The PDK used here is ASAP7 with modified .lib files: the timing, capacitance and power values were changed, while the .lef, .gds and wire RC files are unchanged. All results below are for the modified .lib, and differ from what the original PDK gives.

--- config.mk ---
export PLATFORM = asap7
export DESIGN_NAME = mips_prog_loader
export DESIGN_NICKNAME = d
export VERILOG_FILES = /design/src/rtl/mips_loader_pkg.sv /design/src/rtl/mips_word_assembler.sv /design/src/rtl/mips_prog_loader.sv
export SDC_FILE = /design/constraint.sdc
export NUM_CORES = 1
export LEC_CHECK = 0
export ABC_AREA = 1
export BUFFER_PORTS_ARGS = -buffer_cell BUFx2_ASAP7_75t_R
export CORE_MARGIN = 1
export CORE_UTILIZATION = 65
export CORNER = WC
export CTS_CLUSTER_DIAMETER = 5
export DETAILED_ROUTE_END_ITERATION = 8
export PLACE_DENSITY = 0.87
export SYNTH_ARGS = -nofsm -noshare
export SYNTH_HDL_FRONTEND = slang
export SYNTH_HIERARCHICAL = 1
export SYNTH_MINIMUM_KEEP_SIZE = 0
export SYNTH_SLANG_ARGS = --single-unit
export WC_NLDM_LIB_FILES = /design/modified/asap7sc7p5t_AO_RVT_SS_nldm_211120.lib /design/modified/asap7sc7p5t_INVBUF_RVT_SS_nldm_220122.lib /design/modified/asap7sc7p5t_OA_RVT_SS_nldm_211120.lib /design/modified/asap7sc7p5t_SIMPLE_RVT_SS_nldm_211120.lib /design/modified/asap7sc7p5t_SEQ_RVT_SS_nldm_220123.lib
--- constraint.sdc ---
# times in ps, capacitances in fF
create_clock -name clk -period 549 [get_ports clk]
set_input_delay 54.9 -clock clk [delete_from_list [all_inputs] [get_ports clk]]
set_output_delay 54.9 -clock clk [all_outputs]
set_load 5 [all_outputs]
--- src/rtl/mips_loader_pkg.sv ---
// rtl/mips_loader_pkg.sv - shared types and constants for the MIPS program loader
package mips_loader_pkg;

    typedef enum logic [2:0] {
        IDLE,
        HDR_HI,
        HDR_LO,
        PAYLOAD,
        CHECK,
        DONE,
        ERR
    } state_t;

    localparam int HDR_BYTES = 2;

endpackage

--- src/rtl/mips_word_assembler.sv ---
// rtl/mips_word_assembler.sv - packs MSB-first bytes into 32-bit words with a running XOR checksum
module mips_word_assembler (
    input  logic        clk,
    input  logic        rst,
    input  logic        clr,
    input  logic        byte_en,
    input  logic [7:0]  byte_data,
    output logic [1:0]  byte_cnt,
    output logic        word_valid,
    output logic [31:0] word_data,
    output logic [7:0]  checksum
);

    logic [23:0] shift_q;

    // word_data is a separate holding register so the write of word k stays
    // stable while the first byte of word k+1 shifts in.
    always_ff @(posedge clk) begin
        if (rst) begin
            shift_q    <= '0;
            byte_cnt   <= '0;
            word_valid <= 1'b0;
            word_data  <= '0;
            checksum   <= '0;
        end else begin
            word_valid <= 1'b0;
            if (clr) begin
                shift_q  <= '0;
                byte_cnt <= '0;
                checksum <= '0;
            end else if (byte_en) begin
                shift_q  <= {shift_q[15:0], byte_data};
                byte_cnt <= byte_cnt + 2'd1;
                checksum <= checksum ^ byte_data;
                if (byte_cnt == 2'd3) begin
                    word_data  <= {shift_q, byte_data};
                    word_valid <= 1'b1;
                end
            end
        end
    end

endmodule

--- src/rtl/mips_prog_loader.sv ---
// rtl/mips_prog_loader.sv - boot loader streaming a checksummed image into MIPS instruction memory
module mips_prog_loader
    import mips_loader_pkg::*;
#(
    parameter int DataWidth = 32,
    parameter int AddrWidth = 8,
    parameter int NumWords  = 256
) (
    input  logic                 clk,
    input  logic                 RST,
    input  logic                 Start,
    input  logic [7:0]           Byte_Data,
    input  logic                 Byte_Valid,
    output logic                 Byte_Ready,
    output logic                 IMem_WrEn,
    output logic [AddrWidth-1:0] IMem_WrAddr,
    output logic [DataWidth-1:0] IMem_WrData,
    output logic                 CPU_RST,
    output logic                 Done,
    output logic                 Error
);

    state_t               state_q, state_d;
    logic [15:0]          n_q;
    logic [15:0]          n_full;
    logic [AddrWidth:0]   word_idx;
    logic [AddrWidth-1:0] wr_addr_q;
    logic                 ready_q, done_q, error_q, cpu_rst_q;
    logic                 ready_d, done_d, error_d, cpu_rst_d;
    logic                 accept, go, payload_en, last_byte, last_word;
    logic [1:0]           byte_cnt;
    logic                 word_valid;
    logic [31:0]          word_data;
    logic [7:0]           checksum;

    assign accept     = Byte_Valid && ready_q;
    assign go         = Start && (state_q == IDLE || state_q == DONE || state_q == ERR);
    assign n_full     = {n_q[15:8], Byte_Data};
    assign payload_en = accept && (state_q == PAYLOAD);
    assign last_byte  = payload_en && (byte_cnt == 2'd3);
    assign last_word  = (int'(word_idx) + 1 == int'(n_q));

    mips_word_assembler u_asm (
        .clk        (clk),
        .rst        (RST),
        .clr        (go),
        .byte_en    (payload_en),
        .byte_data  (Byte_Data),
        .byte_cnt   (byte_cnt),
        .word_valid (word_valid),
        .word_data  (word_data),
        .checksum   (checksum)
    );

    always_ff @(posedge clk) begin
        if (RST) state_q <= IDLE;
        else     state_q <= state_d;
    end

    always_comb begin
        state_d = state_q;
        case (state_q)
            IDLE:    if (Start) state_d = HDR_HI;
            HDR_HI:  if (accept) state_d = HDR_LO;
            HDR_LO: begin
                if (accept) begin
                    if (int'(n_full) > NumWords) state_d = ERR;
                    else if (n_full == 16'd0)    state_d = CHECK;
                    else                         state_d = PAYLOAD;
                end
            end
            PAYLOAD: if (last_byte && last_word) state_d = CHECK;
            CHECK:   if (accept) state_d = (Byte_Data == checksum) ? DONE : ERR;
            DONE:    if (Start) state_d = HDR_HI;
            ERR:     if (Start) state_d = HDR_HI;
            default: state_d = IDLE;
        endcase
    end

    // Outputs are decoded from the next state and registered, so they change
    // on the same edge as the state they describe.
    always_comb begin
        ready_d   = (state_d == HDR_HI) || (state_d == HDR_LO) ||
                    (state_d == PAYLOAD) || (state_d == CHECK);
        done_d    = (state_d == DONE);
        error_d   = (state_d == ERR);
        cpu_rst_d = (state_d != DONE);
    end

    always_ff @(posedge clk) begin
        if (RST) begin
            ready_q   <= 1'b0;
            done_q    <= 1'b0;
            error_q   <= 1'b0;
            cpu_rst_q <= 1'b1;
        end else begin
            ready_q   <= ready_d;
            done_q    <= done_d;
            error_q   <= error_d;
            cpu_rst_q <= cpu_rst_d;
        end
    end

    always_ff @(posedge clk) begin
        if (RST) begin
            n_q       <= '0;
            word_idx  <= '0;
            wr_addr_q <= '0;
        end else if (go) begin
            n_q      <= '0;
            word_idx <= '0;
        end else begin
            if (accept && state_q == HDR_HI) n_q[15:8] <= Byte_Data;
            if (accept && state_q == HDR_LO) n_q <= n_full;
            if (last_byte) begin
                wr_addr_q <= word_idx[AddrWidth-1:0];
                word_idx  <= word_idx + 1'b1;
            end
        end
    end

    assign Byte_Ready  = ready_q;
    assign IMem_WrEn   = word_valid;
    assign IMem_WrAddr = wr_addr_q;
    assign IMem_WrData = word_data;
    assign CPU_RST     = cpu_rst_q;
    assign Done        = done_q;
    assign Error       = error_q;

endmodule
--- asap7_excerpts/config.mk ---
# Some lines of asap7/config.mk
# A value set with ?= is a default, which the design's own settings replace.
export DONT_USE_CELLS          = *x1p*_ASAP7* *xp*_ASAP7*
export DONT_USE_CELLS          += SDF* ICG*
export MIN_ROUTING_LAYER       ?= M2
export MIN_CLK_ROUTING_LAYER   ?= M4
export MAX_ROUTING_LAYER       ?= M7
--- asap7_excerpts/tech.lef ---
# Some lines of asap7/lef/asap7_tech_1x_201209.lef
LAYER M2
  TYPE ROUTING ;
  DIRECTION HORIZONTAL ;
  WIDTH 0.018 ;
  PITCH 0.045 0.036 ;
END M2
LAYER M3
  TYPE ROUTING ;
  DIRECTION VERTICAL ;
  PITCH 0.036 ;
  WIDTH 0.018 ;
END M3
LAYER M4
  TYPE ROUTING ;
  DIRECTION HORIZONTAL ;
  PITCH 0.048 ;
  WIDTH 0.024 ;
END M4
LAYER M5
  TYPE ROUTING ;
  DIRECTION VERTICAL ;
  PITCH 0.048 ;
  WIDTH 0.024 ;
END M5
LAYER M6
  TYPE ROUTING ;
  DIRECTION HORIZONTAL ;
  PITCH 0.064 ;
  WIDTH 0.032 ;
END M6
LAYER M7
  TYPE ROUTING ;
  DIRECTION VERTICAL ;
  PITCH 0.064 ;
  WIDTH 0.032 ;
  TYPE ROUTING ;
  DIRECTION VERTICAL ;
END M7
# Some lines of asap7/lef/asap7sc7p5t_28_R_1x_220121a.lef
SITE asap7sc7p5t
  CLASS CORE ;
  SIZE 0.054 BY 0.270 ;
END asap7sc7p5t
--- asap7_excerpts/setRC.tcl ---
# Some lines of asap7/setRC.tcl
# Resistance in kohm and capacitance in fF, per um of wire. Final timing uses extracted values instead.
set_layer_rc -layer M2 -resistance 4.62311E-02 -capacitance 1.84542E-01
set_layer_rc -layer M3 -resistance 3.63251E-02 -capacitance 1.53955E-01
set_layer_rc -layer M4 -resistance 2.03083E-02 -capacitance 1.89434E-01
set_layer_rc -layer M5 -resistance 1.93005E-02 -capacitance 1.71593E-01
set_layer_rc -layer M6 -resistance 1.18619E-02 -capacitance 1.76146E-01
set_layer_rc -layer M7 -resistance 1.25311E-02 -capacitance 1.47030E-01
set_wire_rc -signal -resistance 3.23151E-02 -capacitance 1.73323E-01
set_wire_rc -clock -resistance 5.13971E-02 -capacitance 1.44549E-01
--- asap7_excerpts/modified/cells.lib ---
/* Modified .lib (not the original ASAP7 values) */
/* An excerpt, not the whole library; the values are the modified ones that the flow read. It holds,
   for a selection of cell families, the type with the most instances after synthesis (run 1). Some
   cells of the worst setup path after synthesis (run 1) are included. Some of that path's arcs have
   their delay table, with only the index points near the path's slews and loads. Where several
   tables fit an arc's edges, the slowest sets its delay; tables that set no delay on this path are
   left out. The other tables are samples, cut to their first index points. All files have the units
   and conditions of the first. Other cells, attributes and tables are omitted. */
/* /design/modified/asap7sc7p5t_AO_RVT_SS_nldm_211120.lib (modified) */
library (asap7sc7p5t_AO_RVT_SS_nldm_211120) {
  delay_model : table_lookup;
  capacitive_load_unit (1,ff);
  leakage_power_unit : "1pW";
  time_unit : "1ps";
  voltage_unit : "1V";
  nom_voltage : 0.63;
  lu_table_template (delay_template_7x7_x1) {
    variable_1 : input_net_transition;
    variable_2 : total_output_net_capacitance;
  }
  cell (AOI21x1_ASAP7_75t_R) {
    area : 0.11664;
    leakage_power () {
      value : 1573.63;
    }
    pin (Y) {
      direction : output;
      function : "(!A1 * !B) + (!A2 * !B)";
      max_capacitance : 23.04;
      timing () {
        related_pin : "A1";
        timing_sense : negative_unate;
        timing_type : combinational;
        cell_fall (delay_template_7x7_x1) {
          index_1 ("10, 20, 40");
          index_2 ("0.72, 1.44, 2.88");
          values ( \
            "12.915, 16.2207, 22.808", \
            "16.2973, 19.6743, 26.0309", \
            "21.4287, 25.8594, 33.2549" \
          );
        }
      }
    }
    pin (A1) {
      direction : input;
      capacitance : 0.854443;
    }
    pin (A2) {
      direction : input;
      capacitance : 0.734842;
    }
    pin (B) {
      direction : input;
      capacitance : 0.88507;
    }
  }
}
/* /design/modified/asap7sc7p5t_INVBUF_RVT_SS_nldm_220122.lib (modified) */
library (asap7sc7p5t_INVBUF_RVT_SS_nldm_211120) {
  lu_table_template (delay_template_7x7_x1) {
    variable_1 : input_net_transition;
    variable_2 : total_output_net_capacitance;
  }
  power_lut_template (power_template_7x7_x1) {
    variable_1 : input_transition_time;
    variable_2 : total_output_net_capacitance;
  }
  cell (BUFx2_ASAP7_75t_R) {
    area : 0.0729;
    leakage_power () {
      value : 1131.54;
    }
    pin (Y) {
      direction : output;
      function : "A";
      max_capacitance : 92.16;
      timing () {
        related_pin : "A";
        timing_sense : positive_unate;
        timing_type : combinational;
        cell_rise (delay_template_7x7_x1) {
          index_1 ("5, 10");
          index_2 ("1.44, 2.88, 5.76");
          values ( \
            "19.5257, 23.7638, 31.4923", \
            "21.0434, 25.3005, 32.9494" \
          );
        }
      }
    }
    pin (A) {
      direction : input;
      capacitance : 0.42546;
    }
  }
  cell (INVx1_ASAP7_75t_R) {
    area : 0.04374;
    leakage_power () {
      value : 721.301;
    }
    pin (Y) {
      direction : output;
      function : "!A";
      max_capacitance : 46.08;
      timing () {
        related_pin : "A";
        timing_sense : negative_unate;
        timing_type : combinational;
        cell_fall (delay_template_7x7_x1) {
          index_1 ("20, 40, 80");
          index_2 ("2.88, 5.76");
          values ( \
            "19.6495, 30.9576", \
            "25.8586, 37.1567", \
            "35.6625, 49.6886" \
          );
        }
      }
      internal_power () {
        related_pin : "A";
        rise_power (power_template_7x7_x1) {
          index_1 ("5, 10");
          index_2 ("0.72, 1.44");
          values ( \
            "0.0795791, 0.0808076", \
            "0.0773042, 0.0790553" \
          );
        }
      }
    }
    pin (A) {
      direction : input;
      capacitance : 0.451437;
    }
  }
}
/* /design/modified/asap7sc7p5t_OA_RVT_SS_nldm_211120.lib (modified) */
library (asap7sc7p5t_OA_RVT_SS_nldm_211120) {
  lu_table_template (delay_template_7x7_x1) {
    variable_1 : input_net_transition;
    variable_2 : total_output_net_capacitance;
  }
  cell (OA21x2_ASAP7_75t_R) {
    area : 0.10206;
    leakage_power () {
      value : 1397.58;
    }
    pin (Y) {
      direction : output;
      function : "(A1 * B) + (A2 * B)";
      max_capacitance : 92.16;
      timing () {
        related_pin : "A1";
        timing_sense : positive_unate;
        timing_type : combinational;
        cell_rise (delay_template_7x7_x1) {
          index_1 ("5, 10, 20");
          index_2 ("1.44, 2.88, 5.76");
          values ( \
            "26.8756, 32.0396, 41.0527", \
            "28.2383, 33.4094, 42.4254", \
            "31.3108, 36.4572, 45.4802" \
          );
        }
      }
    }
    pin (A1) {
      direction : input;
      capacitance : 0.466835;
    }
    pin (A2) {
      direction : input;
      capacitance : 0.494061;
    }
    pin (B) {
      direction : input;
      capacitance : 0.483763;
    }
  }
}
/* /design/modified/asap7sc7p5t_SIMPLE_RVT_SS_nldm_211120.lib (modified) */
library (asap7sc7p5t_SIMPLE_RVT_SS_nldm_211120) {
  lu_table_template (delay_template_7x7_x1) {
    variable_1 : input_net_transition;
    variable_2 : total_output_net_capacitance;
  }
  power_lut_template (power_template_7x7_x1) {
    variable_1 : input_transition_time;
    variable_2 : total_output_net_capacitance;
  }
  cell (AND2x2_ASAP7_75t_R) {
    area : 0.08748;
    leakage_power () {
      value : 1558.34;
    }
    pin (Y) {
      direction : output;
      function : "(A * B)";
      max_capacitance : 92.16;
      timing () {
        related_pin : "B";
        timing_sense : positive_unate;
        timing_type : combinational;
        cell_rise (delay_template_7x7_x1) {
          index_1 ("10, 20");
          index_2 ("1.44, 2.88");
          values ( \
            "26.0851, 31.0854", \
            "28.9189, 33.9054" \
          );
        }
      }
    }
    pin (A) {
      direction : input;
      capacitance : 0.371422;
    }
    pin (B) {
      direction : input;
      capacitance : 0.407022;
    }
  }
  cell (NAND2x1_ASAP7_75t_R) {
    area : 0.08748;
    leakage_power () {
      value : 642.537;
    }
    pin (Y) {
      direction : output;
      function : "(!A) + (!B)";
      max_capacitance : 46.08;
    }
    pin (A) {
      direction : input;
      capacitance : 0.767666;
    }
    pin (B) {
      direction : input;
      capacitance : 0.767289;
    }
  }
  cell (NAND2x2_ASAP7_75t_R) {
    area : 0.1458;
    pin (Y) {
      direction : output;
      function : "(!A) + (!B)";
      max_capacitance : 92.16;
      timing () {
        related_pin : "A";
        timing_sense : negative_unate;
        timing_type : combinational;
        cell_rise (delay_template_7x7_x1) {
          index_1 ("40, 80");
          index_2 ("2.88, 5.76");
          values ( \
            "37.6181, 48.7621", \
            "50.755, 65.111" \
          );
        }
      }
    }
    pin (A) {
      direction : input;
      capacitance : 1.48671;
    }
    pin (B) {
      direction : input;
      capacitance : 1.58609;
    }
  }
  cell (NOR2x1_ASAP7_75t_R) {
    area : 0.08748;
    leakage_power () {
      value : 1339;
    }
    pin (Y) {
      direction : output;
      function : "(!A * !B)";
      max_capacitance : 46.08;
      internal_power () {
        related_pin : "B";
        rise_power (power_template_7x7_x1) {
          index_1 ("5, 10, 20");
          index_2 ("0.72, 1.44");
          values ( \
            "0.14325, 0.145335", \
            "0.13941, 0.14191", \
            "0.136311, 0.138346" \
          );
        }
      }
    }
    pin (A) {
      direction : input;
      capacitance : 0.695752;
    }
    pin (B) {
      direction : input;
      capacitance : 0.707184;
    }
  }
  cell (NOR2x2_ASAP7_75t_R) {
    area : 0.1458;
    pin (Y) {
      direction : output;
      function : "(!A * !B)";
      max_capacitance : 92.16;
      timing () {
        related_pin : "B";
        timing_sense : negative_unate;
        timing_type : combinational;
        cell_fall (delay_template_7x7_x1) {
          index_1 ("20, 40, 80");
          index_2 ("1.44, 2.88");
          values ( \
            "12.6448, 15.7337", \
            "16.8188, 21.0523", \
            "22.7336, 28.6439" \
          );
        }
      }
    }
    pin (A) {
      direction : input;
      capacitance : 1.3395;
    }
    pin (B) {
      direction : input;
      capacitance : 1.42614;
    }
  }
  cell (OR2x2_ASAP7_75t_R) {
    area : 0.08748;
    pin (Y) {
      direction : output;
      function : "(A) + (B)";
      max_capacitance : 92.16;
      timing () {
        related_pin : "B";
        timing_sense : positive_unate;
        timing_type : combinational;
        cell_fall (delay_template_7x7_x1) {
          index_1 ("20, 40, 80");
          index_2 ("1.44, 2.88, 5.76");
          values ( \
            "32.1998, 36.5442, 43.6917", \
            "37.38, 41.6902, 48.7998", \
            "45.5931, 50.0961, 57.4388" \
          );
        }
      }
    }
    pin (A) {
      direction : input;
      capacitance : 0.406809;
    }
    pin (B) {
      direction : input;
      capacitance : 0.418666;
    }
  }
  cell (OR4x1_ASAP7_75t_R) {
    area : 0.10206;
    leakage_power () {
      value : 805.701;
    }
    pin (Y) {
      direction : output;
      function : "(A) + (B) + (C) + (D)";
      max_capacitance : 46.08;
    }
    pin (A) {
      direction : input;
      capacitance : 0.47643;
    }
    pin (B) {
      direction : input;
      capacitance : 0.438497;
    }
    pin (C) {
      direction : input;
      capacitance : 0.435034;
    }
    pin (D) {
      direction : input;
      capacitance : 0.451454;
    }
  }
  cell (XNOR2x2_ASAP7_75t_R) {
    area : 0.16038;
    leakage_power () {
      value : 2361.57;
    }
    pin (Y) {
      direction : output;
      function : "(A * B) + (!A * !B)";
      max_capacitance : 92.16;
    }
    pin (A) {
      direction : input;
      capacitance : 0.694687;
    }
    pin (B) {
      direction : input;
      capacitance : 0.661269;
    }
  }
  cell (XOR2x1_ASAP7_75t_R) {
    area : 0.17496;
    pin (Y) {
      direction : output;
      function : "(A * !B) + (!A * B)";
      max_capacitance : 46.08;
      timing () {
        related_pin : "A";
        timing_sense : positive_unate;
        timing_type : combinational;
        when : "!B";
        cell_fall (delay_template_7x7_x1) {
          index_1 ("20, 40");
          index_2 ("1.44, 2.88");
          values ( \
            "36.9642, 41.5024", \
            "41.2505, 45.7782" \
          );
        }
      }
    }
    pin (A) {
      direction : input;
      capacitance : 1.08384;
    }
    pin (B) {
      direction : input;
      capacitance : 1.08976;
    }
  }
}
/* /design/modified/asap7sc7p5t_SEQ_RVT_SS_nldm_220123.lib (modified) */
library (asap7sc7p5t_SEQ_RVT_SS_nldm_220123) {
  lu_table_template (delay_template_7x7) {
    variable_1 : input_net_transition;
    variable_2 : total_output_net_capacitance;
  }
  power_lut_template (passive_power_template_7x1) {
    variable_1 : input_transition_time;
  }
  cell (DFFHQNx1_ASAP7_75t_R) {
    area : 0.2916;
    leakage_power () {
      value : 1668.57;
    }
    pin (QN) {
      direction : output;
      function : "IQN";
      max_capacitance : 46.08;
      timing () {
        related_pin : "CLK";
        timing_sense : non_unate;
        timing_type : rising_edge;
        cell_rise (delay_template_7x7) {
          index_1 ("5, 10, 20");
          index_2 ("1.44, 2.88, 5.76");
          values ( \
            "75.7694, 88.1563, 109.056", \
            "77.5531, 89.946, 110.842", \
            "81.1917, 93.5798, 114.485" \
          );
        }
      }
    }
    pin (CLK) {
      direction : input;
      capacitance : 0.361777;
      internal_power () {
        when : "(!D * !QN)";
        fall_power (passive_power_template_7x1) {
          index_1 ("5, 10, 20");
          values ( \
            "0.365555, 0.363851, 0.360533" \
          );
        }
      }
    }
    pin (D) {
      direction : input;
      capacitance : 0.425028;
    }
    ff (IQN,IQNN) {
      clocked_on : "CLK";
      next_state : "!D";
    }
  }
}
# results with the modified .lib
[The excerpt's cells in the synthesized netlist (run 1)]
Cells by type
  INVx1: number 122, area of all instances 5.336 sq um
  DFFHQNx1: number 107, area of all instances 31.201 sq um
  NOR2x1: number 96, area of all instances 8.398 sq um
  OA21x2: number 44, area of all instances 4.491 sq um
  AOI21x1: number 40, area of all instances 4.666 sq um
  BUFx2: number 28, area of all instances 2.041 sq um
  AND2x2: number 18, area of all instances 1.575 sq um
  NOR2x2: number 9, area of all instances 1.312 sq um
  NAND2x1: number 9, area of all instances 0.787 sq um
  XNOR2x2: number 7, area of all instances 1.123 sq um
  OR4x1: number 4, area of all instances 0.408 sq um
  XOR2x1: number 2, area of all instances 0.350 sq um
  OR2x2: number 2, area of all instances 0.175 sq um
  NAND2x2: number 1, area of all instances 0.146 sq um
  types not in the excerpt (18): number 170, area of all instances 23.795 sq um
  total: number 659, area of all instances 85.803 sq um

[Slew, load and delay along the worst setup path after synthesis (run 1)]
OpenSTA, ideal clock, no wires.
Launch
  kind: reg-to-reg
  clock arrival at the launching flip-flop: 0.0 ps
Arcs
  DFFHQNx1: pins CLK to QN, edge in and out rise to rise, input transition 0.0 ps, fanout 4, load 2.90 fF, arc delay 86.5 ps, arrival at the output 86.5 ps
  INVx1: pins A to Y, edge in and out rise to fall, input transition 58.6 ps, fanout 4, load 3.92 fF, arc delay 34.9 ps, arrival at the output 121.5 ps
  NAND2x2: pins A to Y, edge in and out fall to rise, input transition 40.7 ps, fanout 4, load 3.84 fF, arc delay 41.6 ps, arrival at the output 163.1 ps
  NOR2x2: pins B to Y, edge in and out rise to fall, input transition 49.5 ps, fanout 3, load 2.38 fF, arc delay 21.2 ps, arrival at the output 184.3 ps
  XOR2x1: pins A to Y, edge in and out fall to fall, input transition 20.5 ps, fanout 2, load 1.57 fF, arc delay 37.5 ps, arrival at the output 221.8 ps
  XNOR2x1: pins B to Y, edge in and out fall to fall, input transition 24.3 ps, fanout 1, load 0.70 fF, arc delay 28.8 ps, arrival at the output 250.6 ps
  NOR2x1: pins A to Y, edge in and out fall to rise, input transition 16.7 ps, fanout 2, load 1.64 fF, arc delay 19.0 ps, arrival at the output 269.6 ps
  AOI21x1: pins A1 to Y, edge in and out rise to fall, input transition 24.7 ps, fanout 3, load 1.80 fF, arc delay 22.8 ps, arrival at the output 292.3 ps
  OR2x2: pins B to Y, edge in and out fall to fall, input transition 27.6 ps, fanout 3, load 1.89 fF, arc delay 35.5 ps, arrival at the output 327.8 ps
  NOR2x1: pins B to Y, edge in and out fall to rise, input transition 16.5 ps, fanout 1, load 0.41 fF, arc delay 10.9 ps, arrival at the output 338.7 ps
  AND2x2: pins B to Y, edge in and out rise to rise, input transition 12.2 ps, fanout 1, load 0.43 fF, arc delay 23.2 ps, arrival at the output 361.8 ps
At the end point
  data arrival time: 361.8 ps
  required time: 521.8 ps
  slack: 160.0 ps

# results with the modified .lib
==> metrics.yaml, run 1 <==
status:
  outcome: "complete, no violations"
clock_tree:
  clock_sinks: 107
  cts-buffers-inserted: 9
  h-tree-depth: 3
  cts.reportedPaths.clkPinSlew_ps: 34
  cts_tree: "built"
  cts_buffer_depth: 2
  cts.repair.resized: 0
  root_buffer: "BUFx4_ASAP7_75t_R"
  worstSkewPairLatency_ps: 74
  cts_post_setup_buffers_inserted: 0
  cts-hold-fix-buffers: 0
layout:
  finish.instance_area_um2: 91.9
  finalNonFillerCells: 783
  regArea_um2: 31.2
  areaGrowthSynthToFinish_pct: 7.05
  multi_input_comb_area_um2: 45.6
  numnets_final: 706
  fill_cells: 655
  final_layout_size_suffix_gt1_share_pct: 25.6
  ant_diodes: 0
grt:
  largest_net_degree_at_the_start_of_global_routing: 42
  overflow: 0
  grt_pass1_wl_um: 2320
  number_of_global_route_vias_before_repair: 4947
  globalRouteTotalUtil_pct: 9.90
die:
  core-area_um2: 130
  row_count: 42
  die_area_um2: 182
  floorplan.initialDensity_pct: 66.1
  count_of_boundary_i_o_pins: 57
  floorplan.die.height_um: 13.5
  die_x_um: 13.5
power:
  power.sequential.fraction_pct: 56.7
  cellPowerDensity_nw_per_um2: 2880
  static-leakage-power_nw: 846
  power.total_mw: 0.264
  p_int_mw: 0.192
  peak_supply_drop_uv: 1520
  combPwrFrac_pct: 10.5
  power.switching_fraction_pct: 27.0
  power.clock.fraction_pct: 32.8
  netSwitchingPower_mw: 0.0714
setup_path:
  crit_fanout: 24
  crit_start: "state_q[2]$_SDFF_PP0_"
  setup.reg_to_reg.worst_slack_ps: 103
  cpMostUsedCell: "NOR3x1_ASAP7_75t_R"
  r2r_end: "u_asm/word_data[16]$_SDFFE_PP0P_"
  critical_path_class: "reg -> reg"
  reg2regPathDepth: 9
  worstReg2RegStart: "state_q[2]$_SDFF_PP0_"
  worst_path_max_delay_cell: "DFFHQNx1_ASAP7_75t_R"
  worst_path_largest_cell_delay_ps: 94
  cp-endpoint: "u_asm/word_data[16]$_SDFFE_PP0P_"
  critPathArrivalTime_ps: 499
  crit_path_start_kind: "flop"
  cp_cell_sequence: "INVx1 > NOR3x1 > AND2x2 > INVx1 > NOR2x2 > INVx2 > BUFx6f > NOR3x1 > NOR3x1"
  cp_data_required_time_ps: 602
  worstSetupEndpointType: "flop"
sta:
  max_freq_mhz: 2240
  unrepaired_setup_endpoints_after_global_routing: "false"
  fin_crit_sh_pct: 81.2
  finalSetupViolations: 0
  final.min_clock_period_ps: 446
  fin_worst_hold_slack_ps: 9.61
  largest_clock_skew_in_the_final_design_ps: 4.96
  timing.max_slew.rel_slack_pct: 37.4
  tightest_slew_ps: 200
  setup-tns-final_ps: 0
  hold_violations: 0
  maxSlewViolCount: 0
synthesis:
  postSynthRegisterBits: 107
  yosys.area.top_type_share_pct: 36.4
  synth_async_sr_flop_share_pct: 0
  synth_nets: 671
  synthesis.yosys.warnings: 33
  seq_area_frac_synth_pct: 36.4
  syn-instance-count: 659
  post_synth_num_cell_types: 32
  ys_dominant_reg_cell: "DFFHQNx1_ASAP7_75t_R"
  synthesis.area_um2: 85.8
  synth_top_area_cell: "DFFHQNx1_ASAP7_75t_R"
  ys_top_cells_by_area: "DFFHQNx1_ASAP7_75t_R (36%), NOR3x1_ASAP7_75t_R (15%), NOR2x1_ASAP7_75t_R (9.8%)"
  synth.avg_cell_area_um2: 0.130
route:
  drtAntennaViolNets: 0
  vias: 5270
  route.final.wire_length_um: 1420
  post_drt_wl_per_cell_um: 1.82
  remaining_drc_errors: 0
  drt_pre_antenna_iters: 2
  drt_iter0_drc: 102
  post_drt_via_cell_ratio: 6.73
hold_path:
  holdCritStartpoint: "RST"
  worstHoldPathType: "in -> reg"
placed_design:
  io_buffers: 56
  detailed_place.area_um2: 89.7
  gp_congestion: 0.556
  final_hpwl_from_detailed_placement_um: 1030
  numPlacedInstances: 767
job:
  maxCapViolCount: 0
[power groups by stage]
stage,logic [mW],clock network [mW],registers [mW]
finish,0.0277,0.0866,0.150
CTS,0.0276,0.0863,0.150
floorplan,0.0234,0,0.156
global placement,0.0270,0,0.156
global route,0.0292,0.0916,0.150
detailed placement,0.0275,0,0.156
[cell usage in the layout (no fill, tap or decap), types with 2 or more instances in the layout]
cell type             count
AND2x2_ASAP7_75t_R       18
AND2x4_ASAP7_75t_R        2
AND3x1_ASAP7_75t_R       15
AO21x1_ASAP7_75t_R       17
AOI211x1_ASAP7_75t_R     16
AOI21x1_ASAP7_75t_R      40
BUFx2_ASAP7_75t_R        57
BUFx3_ASAP7_75t_R         7
BUFx4_ASAP7_75t_R         9
DFFHQNx1_ASAP7_75t_R    107
INVx1_ASAP7_75t_R       122
INVx2_ASAP7_75t_R         2
INVx3_ASAP7_75t_R         3
NAND2x1_ASAP7_75t_R       9
NAND3x1_ASAP7_75t_R       2
NOR2x1_ASAP7_75t_R       96
NOR2x2_ASAP7_75t_R        9
NOR3x1_ASAP7_75t_R       80
OA211x2_ASAP7_75t_R       5
OA21x2_ASAP7_75t_R       44
OAI21x1_ASAP7_75t_R       6
OR2x2_ASAP7_75t_R         2
OR4x1_ASAP7_75t_R         4
XNOR2x1_ASAP7_75t_R       3
XNOR2x2_ASAP7_75t_R       7
XOR2x1_ASAP7_75t_R        2
XOR2x2_ASAP7_75t_R        6
[worst max-delay path: cells and delay by family, from the launching register on]
| kind | cells | cell delay [ps] |
|---|---|---|
| AND/OR/NAND/NOR | 5 | 140 |
| buffers and inverters | 4 | 172 |
| flip-flops | 1 | 94 |
[metal layers]
metal / global-route usage [%] / vias to the layer above / wire, um
M3: 19.3 / 243 / 687
M2: 23.6 / 2850 / 579
M6: 0 / 0 / 0
M7: 0 / - / 0
M1: - / 2132 / -
M5: 2.91 / 0 / 35
M4: 2.58 / 45 / 120
[cells by family after synthesis]
| logic type | Yosys count | share of synthesized area, % |
|---|---|---|
| AOI/OAI and AO/OA | 128 | 17.2 |
| buffers and inverters | 166 | 10.5 |
| and+or+nand+nor | 240 | 32.6 |
| xor gates and xnor gates | 18 | 3.45 |
| DFF | 107 | 36.4 |
[synth_stat cells, types with 2 or more instances]
cell,number
AND2x4_ASAP7_75t_R,2
OR4x1_ASAP7_75t_R,4
DFFHQNx1_ASAP7_75t_R,107
INVx1_ASAP7_75t_R,122
NOR2x2_ASAP7_75t_R,9
BUFx3_ASAP7_75t_R,5
BUFx6f_ASAP7_75t_R,3
OA21x2_ASAP7_75t_R,44
NAND2x1_ASAP7_75t_R,9
XNOR2x1_ASAP7_75t_R,3
AOI211x1_ASAP7_75t_R,16
INVx3_ASAP7_75t_R,2
XNOR2x2_ASAP7_75t_R,7
NOR3x1_ASAP7_75t_R,80
AOI21x1_ASAP7_75t_R,40
XOR2x2_ASAP7_75t_R,6
XOR2x1_ASAP7_75t_R,2
BUFx4f_ASAP7_75t_R,3
OA211x2_ASAP7_75t_R,5
AO21x1_ASAP7_75t_R,17
AND2x2_ASAP7_75t_R,18
NAND3x1_ASAP7_75t_R,2
AND3x1_ASAP7_75t_R,15
BUFx2_ASAP7_75t_R,28
INVx2_ASAP7_75t_R,2
OAI21x1_ASAP7_75t_R,6
NOR2x1_ASAP7_75t_R,96
OR2x2_ASAP7_75t_R,2
[worst min path at each step]
stage	cells past startpoint	slack [ps]	to
floorplan	1	48	state_q[2]$_SDFF_PP0_
global placement	1	81	u_asm/shift_q[23]$_SDFFE_PP0P_
detailed placement	1	83	u_asm/shift_q[19]$_SDFFE_PP0P_
CTS	2	7	u_asm/word_data[4]$_SDFFE_PP0P_
global route	2	4	u_asm/word_data[4]$_SDFFE_PP0P_
finish	2	10	u_asm/word_data[4]$_SDFFE_PP0P_
[sequential cells by signal, indices dropped and copies added, names as in the netlist]
signal            flops
Error                 1
n_q                  16
u_asm/byte_cnt        2
word_idx              9
Byte_Ready            1
IMem_WrAddr           8
u_asm/word_valid      1
Done                  1
u_asm/shift_q        24
state_q               3
u_asm/checksum        8
CPU_RST               1
u_asm/word_data      32
[metrics by stage]
| step | util (%) | worst slack, ps |
|---|---|---|
| 2_1_floorplan | - | 160 |
| 3_3_place_gp | 69.1 | 116 |
| 3_5_place_dp | 69.1 | 109 |
| 4_1_cts | 70.8 | 108 |
| 5_1_grt | 70.8 | 86.1 |
| 6_report | 70.8 | 103 |
[area by class of cell]
class / instances / area share (%)
flip-flops and latches: 107 / 34.0
clock inverters: 3 / 0.540
multi-input cells: 386 / 49.7
inverters: 126 / 6.10
well taps: 84 / 2.67
repair buffers: 64 / 5.27
clock buffers: 13 / 1.78
(Power assumes the default switching activity.)
==> run 2: changes to the inputs <==
- CORE_UTILIZATION: 65 -> 60
- PLACE_DENSITY: 0.87 -> 0.82
- clock period: 549 -> 440 ps (I/O delays scaled with it)
# results with the modified .lib
==> metrics.yaml, run 2 (synthesized netlist as in run 1, its figures left out) <==
status:
  outcome: "complete, no violations"
sta:
  timing.max_slew.rel_slack_pct: 53.5
  hold_violations: 0
  fin_worst_hold_slack_ps: 5.18
  finalSetupViolations: 0
  final.min_clock_period_ps: 416
  unrepaired_setup_endpoints_after_global_routing: "false"
  largest_clock_skew_in_the_final_design_ps: 4.99
  post_layout_worst_setup_margin_ps: 24.4
  fin_crit_sh_pct: 94.5
  tightest_slew_ps: 149
  maxSlewViolCount: 0
  max_freq_mhz: 2410
  setup-tns-final_ps: 0
setup_path:
  crit_path_start_kind: "flop"
  worstReg2RegStart: "word_idx[1]$_SDFFE_PP0P_"
  worst_path_max_delay_cell: "DFFHQNx1_ASAP7_75t_R"
  critical_path_class: "reg -> reg"
  reg2regPathDepth: 12
  cp_cell_sequence: "BUFx3 > XOR2x2 > XNOR2x1 > NOR3x1 > INVx1 > NOR2x1 > NAND2x1 > NOR2x1 > AOI21x1 > NOR3x1 > AND2x2 > NOR2x1"
  worstSetupEndpointType: "flop"
  critPathArrivalTime_ps: 469
  cpMostUsedCell: "NOR2x1_ASAP7_75t_R"
  crit_fanout: 3
  cp_data_required_time_ps: 494
  setup.reg_to_reg.worst_slack_ps: 24
  worst_path_largest_cell_delay_ps: 103
  r2r_end: "Byte_Ready$_SDFF_PP0_"
power:
  peak_supply_drop_uv: 1680
  static-leakage-power_nw: 865
  power.total_mw: 0.338
  cellPowerDensity_nw_per_um2: 3640
placed_design:
  worst_setup_timing_slack_at_the_placement_stage_ps: 13.6
  final_hpwl_from_detailed_placement_um: 1030
  gp_congestion: 0.530
  io_buffers: 56
  numPlacedInstances: 777
route:
  post_drt_via_cell_ratio: 6.59
  remaining_drc_errors: 0
  drt_pre_antenna_iters: 4
  drtAntennaViolNets: 0
  post_drt_wl_per_cell_um: 1.74
  route.final.wire_length_um: 1380
  drt_iter0_drc: 82
  vias: 5253
layout:
  largest_register_ff_count: 32
  areaGrowthSynthToFinish_pct: 8.43
  layout_commonest_cell: "INVx1_ASAP7_75t_R"
  top_regs: "u_asm/word_data: 32 flops, u_asm/shift_q: 24 flops, n_q: 16 flops"
  most_used_cells_in_the_layout_excluding_fill_and_tap_cells: "INVx1_ASAP7_75t_R (122), DFFHQNx1_ASAP7_75t_R (107), NOR2x1_ASAP7_75t_R (96)"
  final_layout_size_suffix_gt1_share_pct: 26.9
  top_register: "u_asm/word_data"
  numnets_final: 718
  ant_diodes: 0
  finalNonFillerCells: 797
hold_path:
  worstHoldPathType: "in -> reg"
  whs_endpoint: "u_asm/word_data[1]$_SDFFE_PP0P_"
  cell_depth_of_the_worst_min_delay_path: 3
  holdCritStartpoint: "Byte_Data[1]"
die:
  count_of_boundary_i_o_pins: 57
  die_x_um: 14.0
  die_area_um2: 195
  floorplan.die.height_um: 14.0
  row_count: 43
  floorplan.initialDensity_pct: 62.2
  core-area_um2: 138
clock_tree:
  cts.reportedPaths.clkPinSlew_ps: 33
  cts_tree: "built"
  root_buffer: "BUFx4_ASAP7_75t_R"
  cts-buffers-inserted: 9
  worstSkewPairLatency_ps: 73
  clock_sinks: 107
  cts_buffer_depth: 2
  h-tree-depth: 3
  cts.repair.resized: 0
grt:
  overflow: 0
  largest_net_degree_at_the_start_of_global_routing: 41
  number_of_global_route_vias_before_repair: 4922
  grt_pass1_wl_um: 2270
  globalRouteTotalUtil_pct: 8.91
job:
  maxCapViolCount: 0
[run 2: changes by cell type in the layout (fill, tap and decap cells not counted), sizes merged]
cell / delta
BUF: +13
CKINVDC: -1
[run 2: routing by layer]
layer / track usage [%] / vias to the layer above / routed length (um)
M1: - / 2155 / -
M4: 2.00 / 38 / 117
M2: 22.3 / 2812 / 582
M5: 2.41 / 0 / 30
M6: 0 / 0 / 0
M7: 0 / - / 0
M3: 16.9 / 248 / 654
[run 2: worst max-delay path, delay by kind of cell, from the launching register on]
kind	cells	cell delay (ps)
and+or+nand+nor	7	135
DFF	1	103
xor gates and xnor gates	2	78
buffers and inverters	2	49
AOI/OAI and AO/OA	1	30
[run 2: final cells by class]
cell class / count / area (um2)
Sequential cell: 107 / 31.2
Tap cell: 86 / 2.51
Fill cell: 703 / 44.9
Clock inverter: 2 / 0.190
Inverter: 126 / 5.60
Multi-Input combinational cell: 386 / 45.6
Timing Repair Buffer: 76 / 5.88
Clock buffer: 14 / 2.03
[run 2: how the worst max path moves through the flow]
stage / start / end / cells past startpoint
finish: word_idx[1]$_SDFFE_PP0P_ / Byte_Ready$_SDFF_PP0_ / 12
global route: word_idx[1]$_SDFFE_PP0P_ / Byte_Ready$_SDFF_PP0_ / 12
CTS: word_idx[1]$_SDFFE_PP0P_ / Error$_SDFF_PP0_ / 10
detailed placement: word_idx[1]$_SDFFE_PP0P_ / Error$_SDFF_PP0_ / 10
global placement: word_idx[1]$_SDFFE_PP0P_ / Error$_SDFF_PP0_ / 12
floorplan: word_idx[3]$_SDFFE_PP0P_ / Error$_SDFF_PP0_ / 10
[run 2: per-stage QoR]
step / utilization [%] / area (um2)
finish: 67.5 / 93.0
global route: 67.5 / 93.0
CTS: 67.3 / 92.8
detailed placement: 65.6 / 90.5
global placement: 65.6 / 90.5
floorplan: - / 85.8
[run 2: report_power, final]
group / internal (mW) / leakage, nW / switching, mW
sequential: 0.185 / 143 / 0.00180
clock: 0.0520 / 26.0 / 0.0643
combinational: 0.0129 / 696 / 0.0212
total: 0.250 / 865 / 0.0873
[run 2: timing repair]
action,CTS,global route
hold buffers,1,0
setup buffers,0,3
hold endpoints to repair,1,0
endpoints found under the setup margin,0,5
==> run 3: changes to the inputs <==
--- a/config.mk
+++ b/config.mk
@@ -8,3 +8,3 @@
 export ABC_AREA = 1
-export BUFFER_PORTS_ARGS = -buffer_cell BUFx2_ASAP7_75t_R
+export BUFFER_PORTS_ARGS = -buffer_cell BUFx3_ASAP7_75t_R
 export CORE_MARGIN = 1
--- a/constraint.sdc
+++ b/constraint.sdc
@@ -4,2 +4,2 @@
 set_output_delay 44 -clock clk [all_outputs]
-set_load 5 [all_outputs]
+set_load 1 [all_outputs]
# results with the modified .lib
==> metrics.yaml, run 3 (synthesized netlist as in run 1, its figures left out) <==
clock_tree:
  cts-buffers-inserted: 9
  h-tree-depth: 3
  clock_sinks: 107
  cts.reportedPaths.clkPinSlew_ps: 31
  cts_buffer_depth: 2
  root_buffer: "BUFx4_ASAP7_75t_R"
  cts_tree: "built"
  worstSkewPairLatency_ps: 74
layout:
  largest_register_ff_count: 32
  final_layout_size_suffix_gt1_share_pct: 27.5
  core_utilization_of_the_finished_layout_pct: 68.4
  finalNonFillerCells: 803
  fill_cells: 691
  ant_diodes: 0
  finish.instance_area_um2: 94.3
  top_register: "u_asm/word_data"
  most_used_cells_in_the_layout_excluding_fill_and_tap_cells: "INVx1_ASAP7_75t_R (122), DFFHQNx1_ASAP7_75t_R (107), NOR2x1_ASAP7_75t_R (96)"
  top_regs: "u_asm/word_data: 32 flops, u_asm/shift_q: 24 flops, n_q: 16 flops"
  layout_commonest_cell: "INVx1_ASAP7_75t_R"
  numnets_final: 724
  areaGrowthSynthToFinish_pct: 9.87
route:
  post_drt_wl_per_cell_um: 1.71
  remaining_drc_errors: 0
  route.final.wire_length_um: 1380
  drt_iter0_drc: 75
  drtAntennaViolNets: 0
  vias: 5179
  post_drt_via_cell_ratio: 6.45
  drt_pre_antenna_iters: 3
placed_design:
  io_buffers: 56
  worst_setup_timing_slack_at_the_placement_stage_ps: 16.8
  numPlacedInstances: 777
  final_hpwl_from_detailed_placement_um: 1030
  gp_congestion: 0.530
  detailed_place.area_um2: 91.3
setup_path:
  cpMostUsedCell: "NOR2x1_ASAP7_75t_R"
  worst_path_max_delay_cell: "DFFHQNx1_ASAP7_75t_R"
  worstSetupEndpointType: "flop"
  worst_path_largest_cell_delay_ps: 108
  cp_cell_sequence: "NOR3x2 > NAND2x2 > NOR3x1 > NOR2x1 > NOR2x1 > NOR2x1 > NAND2x1 > NOR2x1 > AOI21x1 > OR2x2 > NOR2x1 > AND2x2"
  critPathArrivalTime_ps: 474
  reg2regPathDepth: 12
  crit_fanout: 5
  critical_path.n_buffers_inverters: 0
  critical_path_class: "reg -> reg"
  setup.reg_to_reg.worst_slack_ps: 21
  worstReg2RegStart: "word_idx[1]$_SDFFE_PP0P_"
  crit_path_start_kind: "flop"
  critical-path-top-delay-family: "simple AND/OR/NAND/NOR gates"
  r2r_end: "Error$_SDFF_PP0_"
  cp_data_required_time_ps: 496
sta:
  maxSlewViolCount: 0
  hold_violations: 0
  fin_worst_hold_slack_ps: 3.70
  max_freq_mhz: 2390
  post_layout_worst_setup_margin_ps: 21.5
  unrepaired_setup_endpoints_after_global_routing: "false"
  final.min_clock_period_ps: 419
  finalSetupViolations: 0
  fin_crit_sh_pct: 95.1
  tightest_slew_ps: 145
  largest_clock_skew_in_the_final_design_ps: 5.24
  timing.max_slew.rel_slack_pct: 54.6
  setup-tns-final_ps: 0
power:
  power.total_mw: 0.339
  static-leakage-power_nw: 900
  peak_supply_drop_uv: 1980
  cellPowerDensity_nw_per_um2: 3590
hold_path:
  worstHoldPathType: "in -> reg"
  holdCritStartpoint: "Byte_Data[6]"
  whs_endpoint: "u_asm/word_data[6]$_SDFFE_PP0P_"
  cell_depth_of_the_worst_min_delay_path: 3
grt:
  number_of_global_route_vias_before_repair: 4987
  globalRouteTotalUtil_pct: 9.01
  overflow: 0
  largest_net_degree_at_the_start_of_global_routing: 41
  grt_pass1_wl_um: 2300
die:
  floorplan.die.height_um: 14.0
  die_x_um: 14.0
  core-area_um2: 138
  row_count: 43
  die_area_um2: 195
  floorplan.initialDensity_pct: 62.2
  count_of_boundary_i_o_pins: 57
status:
  outcome: "complete, no violations"
job:
  maxCapViolCount: 0
-- run 3: cell types whose count changed in the layout (fill, tap and decap cells not counted), sizes merged --
cell	before	now
BUF	90	96
-- run 3: repair_timing --
action	in CTS	in global routing
endpoints found under the setup margin	0	2
setup buffers	0	2
endpoints found under the hold margin	8	0
resized for setup	0	0
hold buffers	8	0
-- run 3: worst max-delay path by stage --
stage / start / slack (ps) / endpoint / cells past startpoint
finish: word_idx[1]$_SDFFE_PP0P_ / 21 / Error$_SDFF_PP0_ / 12
global route: word_idx[0]$_SDFFE_PP0P_ / 3 / Byte_Ready$_SDFF_PP0_ / 13
CTS: word_idx[1]$_SDFFE_PP0P_ / 15 / Error$_SDFF_PP0_ / 12
detailed placement: word_idx[1]$_SDFFE_PP0P_ / 17 / Error$_SDFF_PP0_ / 12
global placement: word_idx[1]$_SDFFE_PP0P_ / 26 / Error$_SDFF_PP0_ / 10
floorplan: word_idx[3]$_SDFFE_PP0P_ / 51 / Error$_SDFF_PP0_ / 10
-- run 3: per-layer routing --
layer  wire length, um  up-vias  global-route usage (%)
M1                   -     2168                       -
M2                 578     2743                    21.5
M3                 655      223                    17.2
M4                 101       45                    2.08
M5                  41        0                    3.28
M6                   0        0                       0
M7                   0        -                       0
-- run 3: worst min-delay path: cells and delay by family --
kind / cells / cell delay [ps]
simple gates: 2 / 31
buf+inv: 1 / 23
-- run 3: where the power goes --
part | switching (mW) | internal, mW
registers | 0.00172 | 0.185
clock network | 0.0641 | 0.0520
logic | 0.0209 | 0.0138
-- run 3: layout make-up --
cell class	count	area (um2)	share of cell area [%]
flip-flops and latches	107	31.2	33.1
well taps	86	2.51	2.66
repair buffers	82	7.12	7.55
multi-input cells	386	45.6	48.4
clock buffers	14	2.03	2.15
clock inverters	2	0.190	0.201
inverters	126	5.60	5.94
